--- config.mk ---
export PLATFORM = asap7
export DESIGN_NAME = input_buffer
export DESIGN_NICKNAME = d
export VERILOG_FILES = /design/src/rtl/fb_pkg.sv /design/src/rtl/sync_fifo.sv /design/src/rtl/input_buffer.sv
export SDC_FILE = /design/constraint.sdc
export NUM_CORES = 1
export LEC_CHECK = 0
export BUFFER_PORTS_ARGS = -buffer_cell BUFx2_ASAP7_75t_R
export CORE_ASPECT_RATIO = 0.9
export CORE_MARGIN = 1
export CORE_UTILIZATION = 30
export CORNER = TC
export DETAILED_ROUTE_END_ITERATION = 8
export RECOVER_POWER = 100
export SLEW_MARGIN = 40
export SYNTH_ARGS = -nofsm -noshare
export SYNTH_HDL_FRONTEND = slang
export SYNTH_SLANG_ARGS = --single-unit
--- constraint.sdc ---
# times in ps, capacitances in fF
create_clock -name clk -period 350 [get_ports clk]
set_clock_uncertainty 20 [all_clocks]
set_input_delay 35 -clock clk [delete_from_list [all_inputs] [get_ports clk]]
set_output_delay 35 -clock clk [all_outputs]
set_load 1 [all_outputs]
--- src/rtl/fb_pkg.sv ---
// ---------------------------------------------------------------------------
// fb_pkg -- shared constants for the flit buffer.
//   FB_FLIT_W        : default flit width in bits
//   FB_NODES_PER_ROW : mesh nodes per row
//   FB_NODES_PER_COL : mesh nodes per column
//   FB_DESTID_W      : destination-ID width, wide enough to name every node
//   FB_DEST_LSB/MSB  : bit range of the destination field inside a flit
// ---------------------------------------------------------------------------
package fb_pkg;

  localparam int FB_FLIT_W        = 32;
  localparam int FB_NODES_PER_ROW = 4;
  localparam int FB_NODES_PER_COL = 4;
  localparam int FB_DESTID_W      = $clog2(FB_NODES_PER_ROW * FB_NODES_PER_COL);
  localparam int FB_DEST_LSB      = 0;
  localparam int FB_DEST_MSB      = FB_DEST_LSB + FB_DESTID_W - 1;

endpackage

--- src/rtl/sync_fifo.sv ---
// ---------------------------------------------------------------------------
// sync_fifo -- storage and pointers for the input buffer.
//   clk, rst : clock, synchronous active-high reset
//   push_i   : write wdata_i at wr_ptr (caller guarantees not full)
//   pop_i    : advance rd_ptr (caller guarantees not empty)
//   wdata_i  : write data
//   rdata_o  : entry at rd_ptr, read combinationally from the flops
//   count_o  : occupancy
//   full_o, empty_o : occupancy flags
// Reset clears pointers and count only; storage is left as-is. Reset wins
// over any push/pop in the same cycle.
// ---------------------------------------------------------------------------
module sync_fifo #(
  parameter int WIDTH = 32,
  parameter int DEPTH = 4,
  localparam int AW   = $clog2(DEPTH),
  localparam int CW   = $clog2(DEPTH + 1)
) (
  input  logic             clk,
  input  logic             rst,
  input  logic             push_i,
  input  logic             pop_i,
  input  logic [WIDTH-1:0] wdata_i,
  output logic [WIDTH-1:0] rdata_o,
  output logic [CW-1:0]    count_o,
  output logic             full_o,
  output logic             empty_o
);

  localparam logic [CW-1:0] FULL_CNT = CW'(DEPTH);

  logic [WIDTH-1:0] mem_q [DEPTH];
  logic [WIDTH-1:0] mem_d [DEPTH];
  logic [AW-1:0]    wr_ptr_q, wr_ptr_d;
  logic [AW-1:0]    rd_ptr_q, rd_ptr_d;
  logic [CW-1:0]    count_q, count_d;

  // DEPTH is a power of two, so pointer wrap is the natural AW-bit overflow.
  always_comb begin
    mem_d    = mem_q;
    wr_ptr_d = wr_ptr_q;
    rd_ptr_d = rd_ptr_q;
    count_d  = count_q;
    if (push_i) begin
      mem_d[wr_ptr_q] = wdata_i;
      wr_ptr_d        = wr_ptr_q + AW'(1);
    end
    if (pop_i) begin
      rd_ptr_d = rd_ptr_q + AW'(1);
    end
    if (push_i && !pop_i) begin
      count_d = count_q + CW'(1);
    end else if (pop_i && !push_i) begin
      count_d = count_q - CW'(1);
    end
  end

  always_ff @(posedge clk) begin
    if (rst) begin
      wr_ptr_q <= '0;
      rd_ptr_q <= '0;
      count_q  <= '0;
    end else begin
      wr_ptr_q <= wr_ptr_d;
      rd_ptr_q <= rd_ptr_d;
      count_q  <= count_d;
    end
  end

  always_ff @(posedge clk) begin
    mem_q <= mem_d;
  end

  assign rdata_o = mem_q[rd_ptr_q];
  assign count_o = count_q;
  assign full_o  = (count_q == FULL_CNT);
  assign empty_o = (count_q == '0);

endmodule

--- src/rtl/input_buffer.sv ---
// ---------------------------------------------------------------------------
// input_buffer -- router input-port flit FIFO feeding route compute.
//   clk, rst     : clock, synchronous active-high reset
//   in_valid_i   : upstream flit valid
//   in_flit_i    : upstream flit
//   in_ready_o   : buffer can accept a flit this cycle
//   head_valid_o : head flit present (route-compute valid)
//   head_flit_o  : head flit
//   dest_node_o  : destination field of the head flit
//   grant_i      : switch-allocator grant, pops the head
//   count_o      : current occupancy
//   credit_o     : one-cycle pulse the cycle after each pop
//                  (only when FB_CREDIT_EN is defined)
//
// Handshake: a push happens on a rising edge where in_valid_i and in_ready_o
// are both 1; a pop happens where grant_i and head_valid_o are both 1. A
// grant with no head is ignored. in_ready_o depends on occupancy only (no
// same-cycle pass-through when full) and is forced low during reset.
// ---------------------------------------------------------------------------
module input_buffer
  import fb_pkg::*;
#(
  parameter int FLIT_W   = FB_FLIT_W,
  parameter int DEPTH    = 4,
  parameter int DESTID_W = FB_DESTID_W,
  localparam int CW      = $clog2(DEPTH + 1)
) (
  input  logic                clk,
  input  logic                rst,
  input  logic                in_valid_i,
  input  logic [FLIT_W-1:0]   in_flit_i,
  output logic                in_ready_o,
  output logic                head_valid_o,
  output logic [FLIT_W-1:0]   head_flit_o,
  output logic [DESTID_W-1:0] dest_node_o,
  input  logic                grant_i,
`ifdef FB_CREDIT_EN
  output logic                credit_o,
`endif
  output logic [CW-1:0]       count_o
);

  logic push;
  logic pop;
  logic full;
  logic empty;

  assign in_ready_o   = !rst && !full;
  assign head_valid_o = !empty;
  assign push         = in_valid_i && in_ready_o;
  assign pop          = grant_i && head_valid_o;

  sync_fifo #(
    .WIDTH (FLIT_W),
    .DEPTH (DEPTH)
  ) u_fifo (
    .clk     (clk),
    .rst     (rst),
    .push_i  (push),
    .pop_i   (pop),
    .wdata_i (in_flit_i),
    .rdata_o (head_flit_o),
    .count_o (count_o),
    .full_o  (full),
    .empty_o (empty)
  );

  assign dest_node_o = head_flit_o[FB_DEST_LSB +: DESTID_W];

`ifdef FB_CREDIT_EN
  logic credit_q, credit_d;

  // A pop during reset is discarded, so it must not return a credit.
  always_comb begin
    credit_d = pop && !rst;
  end

  always_ff @(posedge clk) begin
    if (rst) credit_q <= 1'b0;
    else     credit_q <= credit_d;
  end

  assign credit_o = credit_q;
`endif

endmodule

== Word-level counts from Yosys, hierarchy flattened ==
Cells that the tools add are included.
Storage, ports and cells
  register bits after elaboration: 135
  input port bits: 36
  word-level logic and storage cells: 38
Operators by class
  equal/unequal tests: 1
  add/sub/neg operators: 4
  magnitude comparators: 3
  reductions and logical operators: 13
  bitwise logic cells: 2
  multiplexer cells: 8
Operators by type and width (count)
  $bwmux 128: 1
  $mux 32: 3
  $bmux 32 s2: 1
  $demux 32 s2: 1
  $ge 3x3->1 const B: 2
  $logic_and 1x1->1: 6
  $mux 3: 2
  $not 2->3: 2
  $logic_not 1->1: 5
  $add 2x1->2 const B: 2
  $add 3x1->3 const B: 1
  $eq 3x3->1 const B: 1
  $logic_not 3->1: 1
  $lt 3x1->1 const B: 1
  $sub 3x1->3 const B: 1
  $reduce_bool 2->1: 1

== Longest topological paths before layout ==
Gate-level depths: netlist (run 1).
  word-level depth: 8
  gate-level depth with buffers: 8

== Hierarchy ==
A second synthesis (run 1) with hierarchy kept.
Second synthesis, totals
  cell total of the unflattened synthesis: 713
  area, all modules: 92.452 µm²
Modules (own cells, without submodules)
  sync_fifo: area an instance 91.723 µm², cells an instance 705, instances 1
  input_buffer: area an instance 0.729 µm², cells an instance 8, instances 1

== Least setup slack after synthesis (run 1) ==
Ideal clock, no wire load.
  path type: register -> output
  start point: register u_fifo.rd_ptr_q[0]
  end point: output head_flit_o[0]
  cell stages (with the launch flop): 7
  data arrival time: 215.3 ps
  path slack: 79.7 ps
  path buffers: 3
  cells stage by stage: DFFHQNx1 BUFx2 BUFx2 NOR2x1 AO21x1 AO21x1 BUFx2
On the way
  word-level cells in the longest chain between the ends: 4
Ends and longest elaborated chain
  from (decl): RTL line sync_fifo.sv:35  | logic [AW-1:0] rd_ptr_q, rd_ptr_d;
  from (signal assigned): RTL line sync_fifo.sv:65  | rd_ptr_q <= rd_ptr_d;
  $not 2->3 (not written as such): RTL line sync_fifo.sv:74  | assign rdata_o = mem_q[rd_ptr_q];
  $bmux 32 s2: RTL line sync_fifo.sv:74
  $mux 32 (not written as such) (2 in series): RTL line sync_fifo.sv:74
  to (decl): RTL line input_buffer.sv:34  | output logic [FLIT_W-1:0] head_flit_o,
Every way passes these cells. The select of a mux whose other input is x is not followed.

== Worst setup path in the final report (run 1) ==
  start point: register u_fifo.count_q[1] (netlist: u_fifo.count_o[1])
  end point: register u_fifo.mem_q[5] (netlist bit)
On the way
  word-level cells in the longest chain between the ends: 4
Ends and longest elaborated chain
  from (decl): RTL line sync_fifo.sv:36  | logic [CW-1:0] count_q, count_d;
  from (signal assigned): RTL line sync_fifo.sv:66  | count_q <= count_d;
  $eq 3x3->1: RTL line sync_fifo.sv:76  | assign full_o = (count_q == FULL_CNT);
  $logic_not 1->1: RTL line input_buffer.sv:48  | assign in_ready_o = !rst && !full;
  $logic_and 1x1->1: RTL line input_buffer.sv:48
  $logic_and 1x1->1: RTL line input_buffer.sv:50  | assign push = in_valid_i && in_ready_o;
  to (signal assigned): RTL line sync_fifo.sv:71  | mem_q <= mem_d;
  to (decl): RTL line sync_fifo.sv:32  | logic [WIDTH-1:0] mem_q [DEPTH];
Every way passes these cells.
A chain may end at the register's enable or synchronous reset.

==> flow_summary_export.csv, run 1 <==
group,metric,value,unit
run_status,status,"complete, but fails checks",
run_status,violations,"setup timing",
floorplan,start_util,30.3,%
cells_and_area,fin_util,37.7,%
worst_setup_path,cp.buffers_inverters,2,
floorplan,num_rows,62,
clocking,clockRootBuffer,"BUFx4",
cells_and_area,num-nets-final,955,
logic_synthesis,synth_top_area_share,41.6,%
timing,layout_min_cycle_time,378,ps
timing,rsz0062_at_grt,"true",
power,p_leak,110,nW
global_routing,grt.overflow.total,0,
logic_synthesis,synth_cells,725,
drt,vias,7145,
timing,worst_slack,-28.1,ps
global_routing,grt_start_max_net_pins,72,
floorplan,io_pins,77,
drt,remaining_drc_errors,0,
power,combPwrFrac,25.3,%
worst_setup_path,cp-end-kind,"flop",
timing,finalCritPeriodShare,108,%
logic_synthesis,synth-seq-cells,135,
worst_setup_path,critPathTopFamily,"compound AO/OA/AOI/OAI gates",
drt,ant_nets,0,
worst_hold_path,hp-class,"in2reg",
logic_synthesis,yosysTopAreaCell,"DFFHQNx1",
power,ir_drop,0.00430,V
clocking,cts_tree,"built",
timing,worstMarginPinSlew,272,ps
clocking,path_clk_slew,16,ps
global_routing,grt_pass1_vias,6608,
worst_setup_path,worst_setup_path_start_kind,"flop",
drt,routedWlPerCell,2.03,um
logic_synthesis,synth_area_leaders,"DFFHQNx1 (42%), AOI21x1 (12%), AO21x1 (11%), AO21x2 (8.6%), OA211x2 (4.1%)",
global_routing,grt_pass1_wl,3310,um
clocking,clk_latency,83,ps
logic_synthesis,yosys_warnings,1,
placed_design,numPortBuffers,76,
placed_design,place.gp.congestion,0.514,
worst_setup_path,cpMaxStageDelayCell,"DFFHQNx1",
logic_synthesis,avgSynthCellArea,0.131,um^2
logic_synthesis,synth-main-ff-cell,"DFFHQNx1",
timing,final_max_slew_viol_count,0,
clocking,cts_made_buffers,17,
worst_setup_path,critPathMaxStageDelay,81,ps
drt,dr.pass1.iters,4,
floorplan,core,313,um^2
logic_synthesis,synth.distinct_cells,26,
power,seq_power_share,42.6,%
placed_design,post-place-ws,44.1,ps
cells_and_area,fillers,1546,
worst_setup_path,critical_path_class,"reg2reg",
power,p_clk_share,32.1,%
timing,hold_ws,6.61,ps
flow_run,maxCapViolations,0,
clocking,clockBufferDepth,2,
timing,slew_headroom,14.9,%
logic_synthesis,synthTopCellsByCount,"DFFHQNx1 (135), AO21x1 (115), AOI21x1 (98)",
logic_synthesis,yosysMostFrequentCell,"DFFHQNx1",
worst_setup_path,required,408,ps
timing,hold_violations,0,
drt,top_layer,"M5",
worst_setup_path,critPathMaxFanout,71,
global_routing,grt_usage,6.61,%
placed_design,dpl.hpwl,1210,um
worst_setup_path,crit_chain,"NAND2x2, OA211x2, BUFx5, AO21x1, OA21x2, BUFx2",
floorplan,die_w,20.7,um
logic_synthesis,synth-seq-area-share,41.6,%
drt,routed_wirelength,2140,um
logic_synthesis,syn_area,94.7,um^2
timing,finalSetupTns,-414,ps
cells_and_area,diodes,0,
drt,wl_m4,181,um
drt,wl_m3,985,um
clocking,cts_sinks,135,
power,p_int,0.00128,W
logic_synthesis,syn_nets,761,
drt,vias_per_cell,6.77,
power,p_switching,0.000457,W
floorplan,fp.dieH,18.9,um
cells_and_area,syn2layout_area_growth,24.7,%
worst_setup_path,cp.arrival,436,ps
logic_synthesis,async_flop_share,0,%
timing,setup_viol,65,
drt,drt-m2-wl,919,um
power,power_density,14700,nW/um^2
clocking,h-tree-depth,4,
power,switching_share,26.3,%
timing,clock.fmax,2640,MHz
floorplan,die_area,391,um^2
drt,drtIter0Drc,117,
cells_and_area,drive_gt1_share,43.9,%
[layer usage]
metal / GRT usage [%] / up-vias
M1: - / 2842
M2: 16.3 / 3908
M3: 12.4 / 339
M4: 1.86 / 56
M5: 1.85 / 0
M6: 0 / 0
M7: 0 / -
[state kept, by name, summed over array words and instances (netlist names)]
| signal | flops |
|---|---|
| u_fifo.count_o | 3 |
| u_fifo.mem_q | 128 |
| u_fifo.wr_ptr_q | 2 |
| u_fifo.rd_ptr_q | 2 |
[placed cells by master, fill, tap and decap left out, drive strengths merged]
cell	Yosys	routed
AND2	8	8
AND3	31	31
AO21	195	195
AOI21	98	98
AOI221	1	1
BUF	65	267
DFFHQN	135	135
INV	74	79
NAND2	34	34
NOR2	33	33
OA21	8	8
OA211	33	33
OAI21	3	3
OR3	3	3
OR4	1	1
XNOR2	2	2
XOR2	1	1
[through the flow]
stage               area [um^2]  total power [W]  instances
CTS                         118          0.00175       1055
global placement           99.5          0.00113        880
floorplan                  94.7          0.00106        725
global route                118          0.00179       1056
finish                      118          0.00174       1056
detailed placement         99.5          0.00113        880
[final timing paths]
kind,startpoint,end,slack [ps],depth (start not counted)
hold reg to reg,u_fifo.mem_q[12],u_fifo.mem_q[12],45,2
setup reg to reg,u_fifo.count_o[1],u_fifo.mem_q[5],-28,6
setup / recovery,u_fifo.count_o[1],u_fifo.mem_q[5],-28,6
hold / removal,in_flit_i[23],u_fifo.mem_q[87],7,5
[power groups by stage]
| stage | Sequential (W) | Combinational (W) | Clock [W] |
|---|---|---|---|
| CTS | 0.000741 | 0.000442 | 0.000563 |
| finish | 0.000740 | 0.000439 | 0.000558 |
| global route | 0.000747 | 0.000464 | 0.000578 |
| detailed placement | 0.000756 | 0.000373 | 0 |
| floorplan | 0.000749 | 0.000316 | 0 |
| global placement | 0.000755 | 0.000370 | 0 |
[worst register-to-register path, stage by stage (launching register included)]
cell	delay (ps)
DFFHQNx1	81
NAND2x2	15
OA211x2	43
BUFx5	45
AO21x1	131
OA21x2	19
BUFx2	19
[repair_timing]
item,CTS,global route
setup buffers,1,0
hold buffers,138,0
gates cloned,4,1
setup endpoints to repair,36,36
gates resized for setup,37,4
endpoints found under the hold margin,135,0
[kinds of logic (layout without fill, tap and decap cells)]
logic type / after synthesis / after routing / share of synthesized area [%]
XOR/XNOR: 3 / 3 / 0.524
flip-flops: 135 / 135 / 41.6
buffers and inverters: 139 / 346 / 10.7
AND/OR/NAND/NOR: 110 / 110 / 10.4
AO/OA/AOI/OAI: 338 / 338 / 36.8
[cell type report]
cell class | instances | area [um^2] | share of cell area (%)
flip-flops and latches | 135 | 39.4 | 33.4
inverters | 74 | 3.27 | 2.77
repair buffers | 240 | 20.1 | 17.1
clock buffers | 27 | 5.95 | 5.04
well taps | 124 | 3.62 | 3.06
clock inverters | 5 | 0.423 | 0.358
multi-input cells | 451 | 45.2 | 38.3
(Power assumes the default switching activity.)
==> run 2: changes to the inputs <==
--- a/config.mk
+++ b/config.mk
@@ -11,6 +11,7 @@
 export CORE_UTILIZATION = 30
 export CORNER = TC
 export DETAILED_ROUTE_END_ITERATION = 8
+export GPL_TIMING_DRIVEN = 0
 export RECOVER_POWER = 100
 export SLEW_MARGIN = 40
 export SYNTH_ARGS = -nofsm -noshare
==> constraint.sdc (replaced) <==
# times in ps, capacitances in fF
create_clock -name clk -period 350 [get_ports clk]
set_clock_uncertainty 20 [all_clocks]
set_input_delay 0 -clock clk [delete_from_list [all_inputs] [get_ports clk]]
set_output_delay 0 -clock clk [all_outputs]
set_load 1 [all_outputs]
==> flow_summary_export.csv, run 2 (synthesis results as in run 1) <==
group,metric,value,unit
drt,vias_per_cell,6.57,
clocking,cts_tree,"built",
placed_design,dpl.hpwl,1560,um
timing,hold_violations,0,
power,p_leak,113,nW
worst_hold_path,hp-class,"in2reg",
worst_hold_path,hp-start,"rst",
cells_and_area,layout_commonest_cell,"BUFx2",
timing,slew_headroom,77.5,%
placed_design,place.gp.congestion,0.540,
timing,clock.fmax,2950,MHz
worst_setup_path,crit_start,"u_fifo.rd_ptr_q[0]",
worst_setup_path,crit_chain,"BUFx3, BUFx3, AO21x1, AO21x1, BUFx2, BUFx2",
cells_and_area,diodes,0,
timing,finalCritPeriodShare,96.9,%
worst_setup_path,reg2reg_from,"u_fifo.count_o[0]",
flow_run,maxCapViolations,0,
global_routing,grt.overflow.total,0,
floorplan,fp.dieH,18.9,um
cells_and_area,fin_util,39.7,%
global_routing,grt_usage,7.31,%
drt,ant_nets,0,
drt,remaining_drc_errors,0,
floorplan,die_area,391,um^2
clocking,cts_made_buffers,17,
clocking,clockRootBuffer,"BUFx4",
worst_setup_path,required,330,ps
drt,vias,7643,
global_routing,grt_pass1_wl,3580,um
drt,routed_wirelength,2360,um
cells_and_area,seq_area,39.4,um^2
timing,worstMarginPinSlew,72.1,ps
cells_and_area,fillers,1660,
floorplan,num_rows,62,
cells_and_area,syn2layout_area_growth,31.2,%
cells_and_area,largest_reg_flops,128,
floorplan,start_util,30.3,%
cells_and_area,drive_gt1_share,49.5,%
worst_setup_path,worstSetupEndpoint,"head_flit_o[0]",
global_routing,grt_pass1_vias,6908,
run_status,status,"finished, final reports clean",
worst_setup_path,cp-end-kind,"output port",
power,ir_drop,0.00356,V
clocking,h-tree-depth,4,
clocking,clk_latency,85,ps
timing,layout_min_cycle_time,339,ps
floorplan,io_pins,77,
worst_setup_path,critPathMaxStageDelay,63,ps
worst_setup_path,cpMaxStageDelayCell,"DFFHQNx1",
cells_and_area,multi_input_area,45.1,um^2
clocking,clockBufferDepth,2,
floorplan,core,313,um^2
cells_and_area,largest-register,"u_fifo.mem_q",
worst_setup_path,reg2reg_slack,14,ps
worst_setup_path,critical_path_class,"reg2out",
worst_setup_path,worst_setup_path_start_kind,"flop",
placed_design,numPortBuffers,76,
drt,dr.pass1.iters,4,
drt,routedWlPerCell,2.02,um
worst_setup_path,timing.rr.end,"u_fifo.mem_q[123]",
worst_setup_path,worst_r2r_path_depth,9,
clocking,path_clk_slew,15,ps
global_routing,grt_start_max_net_pins,17,
timing,setup_viol,0,
power,power_density,13900,nW/um^2
floorplan,die_w,20.7,um
timing,finalSetupTns,0,ps
cells_and_area,layout_common_cells,"BUFx2 (336), DFFHQNx1 (134), AO21x1 (115)",
drt,drtIter0Drc,109,
worst_setup_path,critPathMaxFanout,10,
clocking,cts_sinks,135,
worst_setup_path,cp.arrival,319,ps
timing,final_max_slew_viol_count,0,
cells_and_area,num-nets-final,1065,
==> run 2: changes by cell type in the layout (fill, tap and decap cells not counted), sizes merged <==
cell | before | now
BUF | 267 | 378
INV | 79 | 76
==> run 2: how the worst min path moves through the flow <==
stage                              endpoint  depth (start not counted)
after floorplan           u_fifo.count_o[0]                          1
after global placement    u_fifo.count_o[1]                          2
after detailed placement  u_fifo.count_o[1]                          2
after CTS                  u_fifo.mem_q[71]                          2
final                     u_fifo.count_o[1]                          8
after global routing      u_fifo.count_o[1]                          8
==> run 2: cell type report <==
class | instances | area share (%)
plain buffers | 65 | 4.91
clock buffers | 28 | 4.73
clock inverters | 2 | 0.117
inverters | 74 | 2.63
multi-input cells | 451 | 36.3
flip-flops and latches | 135 | 31.7
well taps | 124 | 2.91
repair buffers | 285 | 16.7
==> run 2: critical path, delay by kind of cell (launching register included) <==
family          cells  cell delay, ps
compound gates      2              51
buf+inv             4             117
flops               1              63
==> run 2: timing repair <==
| action | CTS | global route |
|---|---|---|
| hold buffers | 194 | 14 |
| endpoints found under the setup margin | 6 | 25 |
| setup buffers | 0 | 1 |
| endpoints found under the hold margin | 135 | 11 |
| resized for setup | 4 | 7 |
| pin swaps | 0 | 0 |
==> run 2: layer usage <==
layer / routed length (um) / up-vias / track usage [%]
M3: 1120 / 359 / 14.3
M1: - / 3060 / -
M2: 1030 / 4170 / 17.7
M5: 49 / 0 / 1.61
M6: 0 / 0 / 0
M7: 0 / - / 0
M4: 159 / 54 / 1.95
==> run 2: stage by stage <==
step	cell area (um^2)	power, W	cells	setup WS [ps]	hold WS [ps]
after floorplan	94.7	0.00106	725	98.8	-25.3
after CTS	124	0.00173	1149	-2.75	-74.1
after detailed placement	104	0.00115	925	74.2	0.768
after global placement	104	0.00114	925	74.1	1.02
final	124	0.00173	1164	10.8	2.66
after global routing	124	0.00178	1164	-0.917	0.461
==> run 2: power breakdown <==
group | switching, W | total [W] | internal [W]
sequential | 0.0000898 | 0.000740 | 0.000651
clock | 0.000184 | 0.000534 | 0.000350
combinational | 0.000178 | 0.000452 | 0.000273
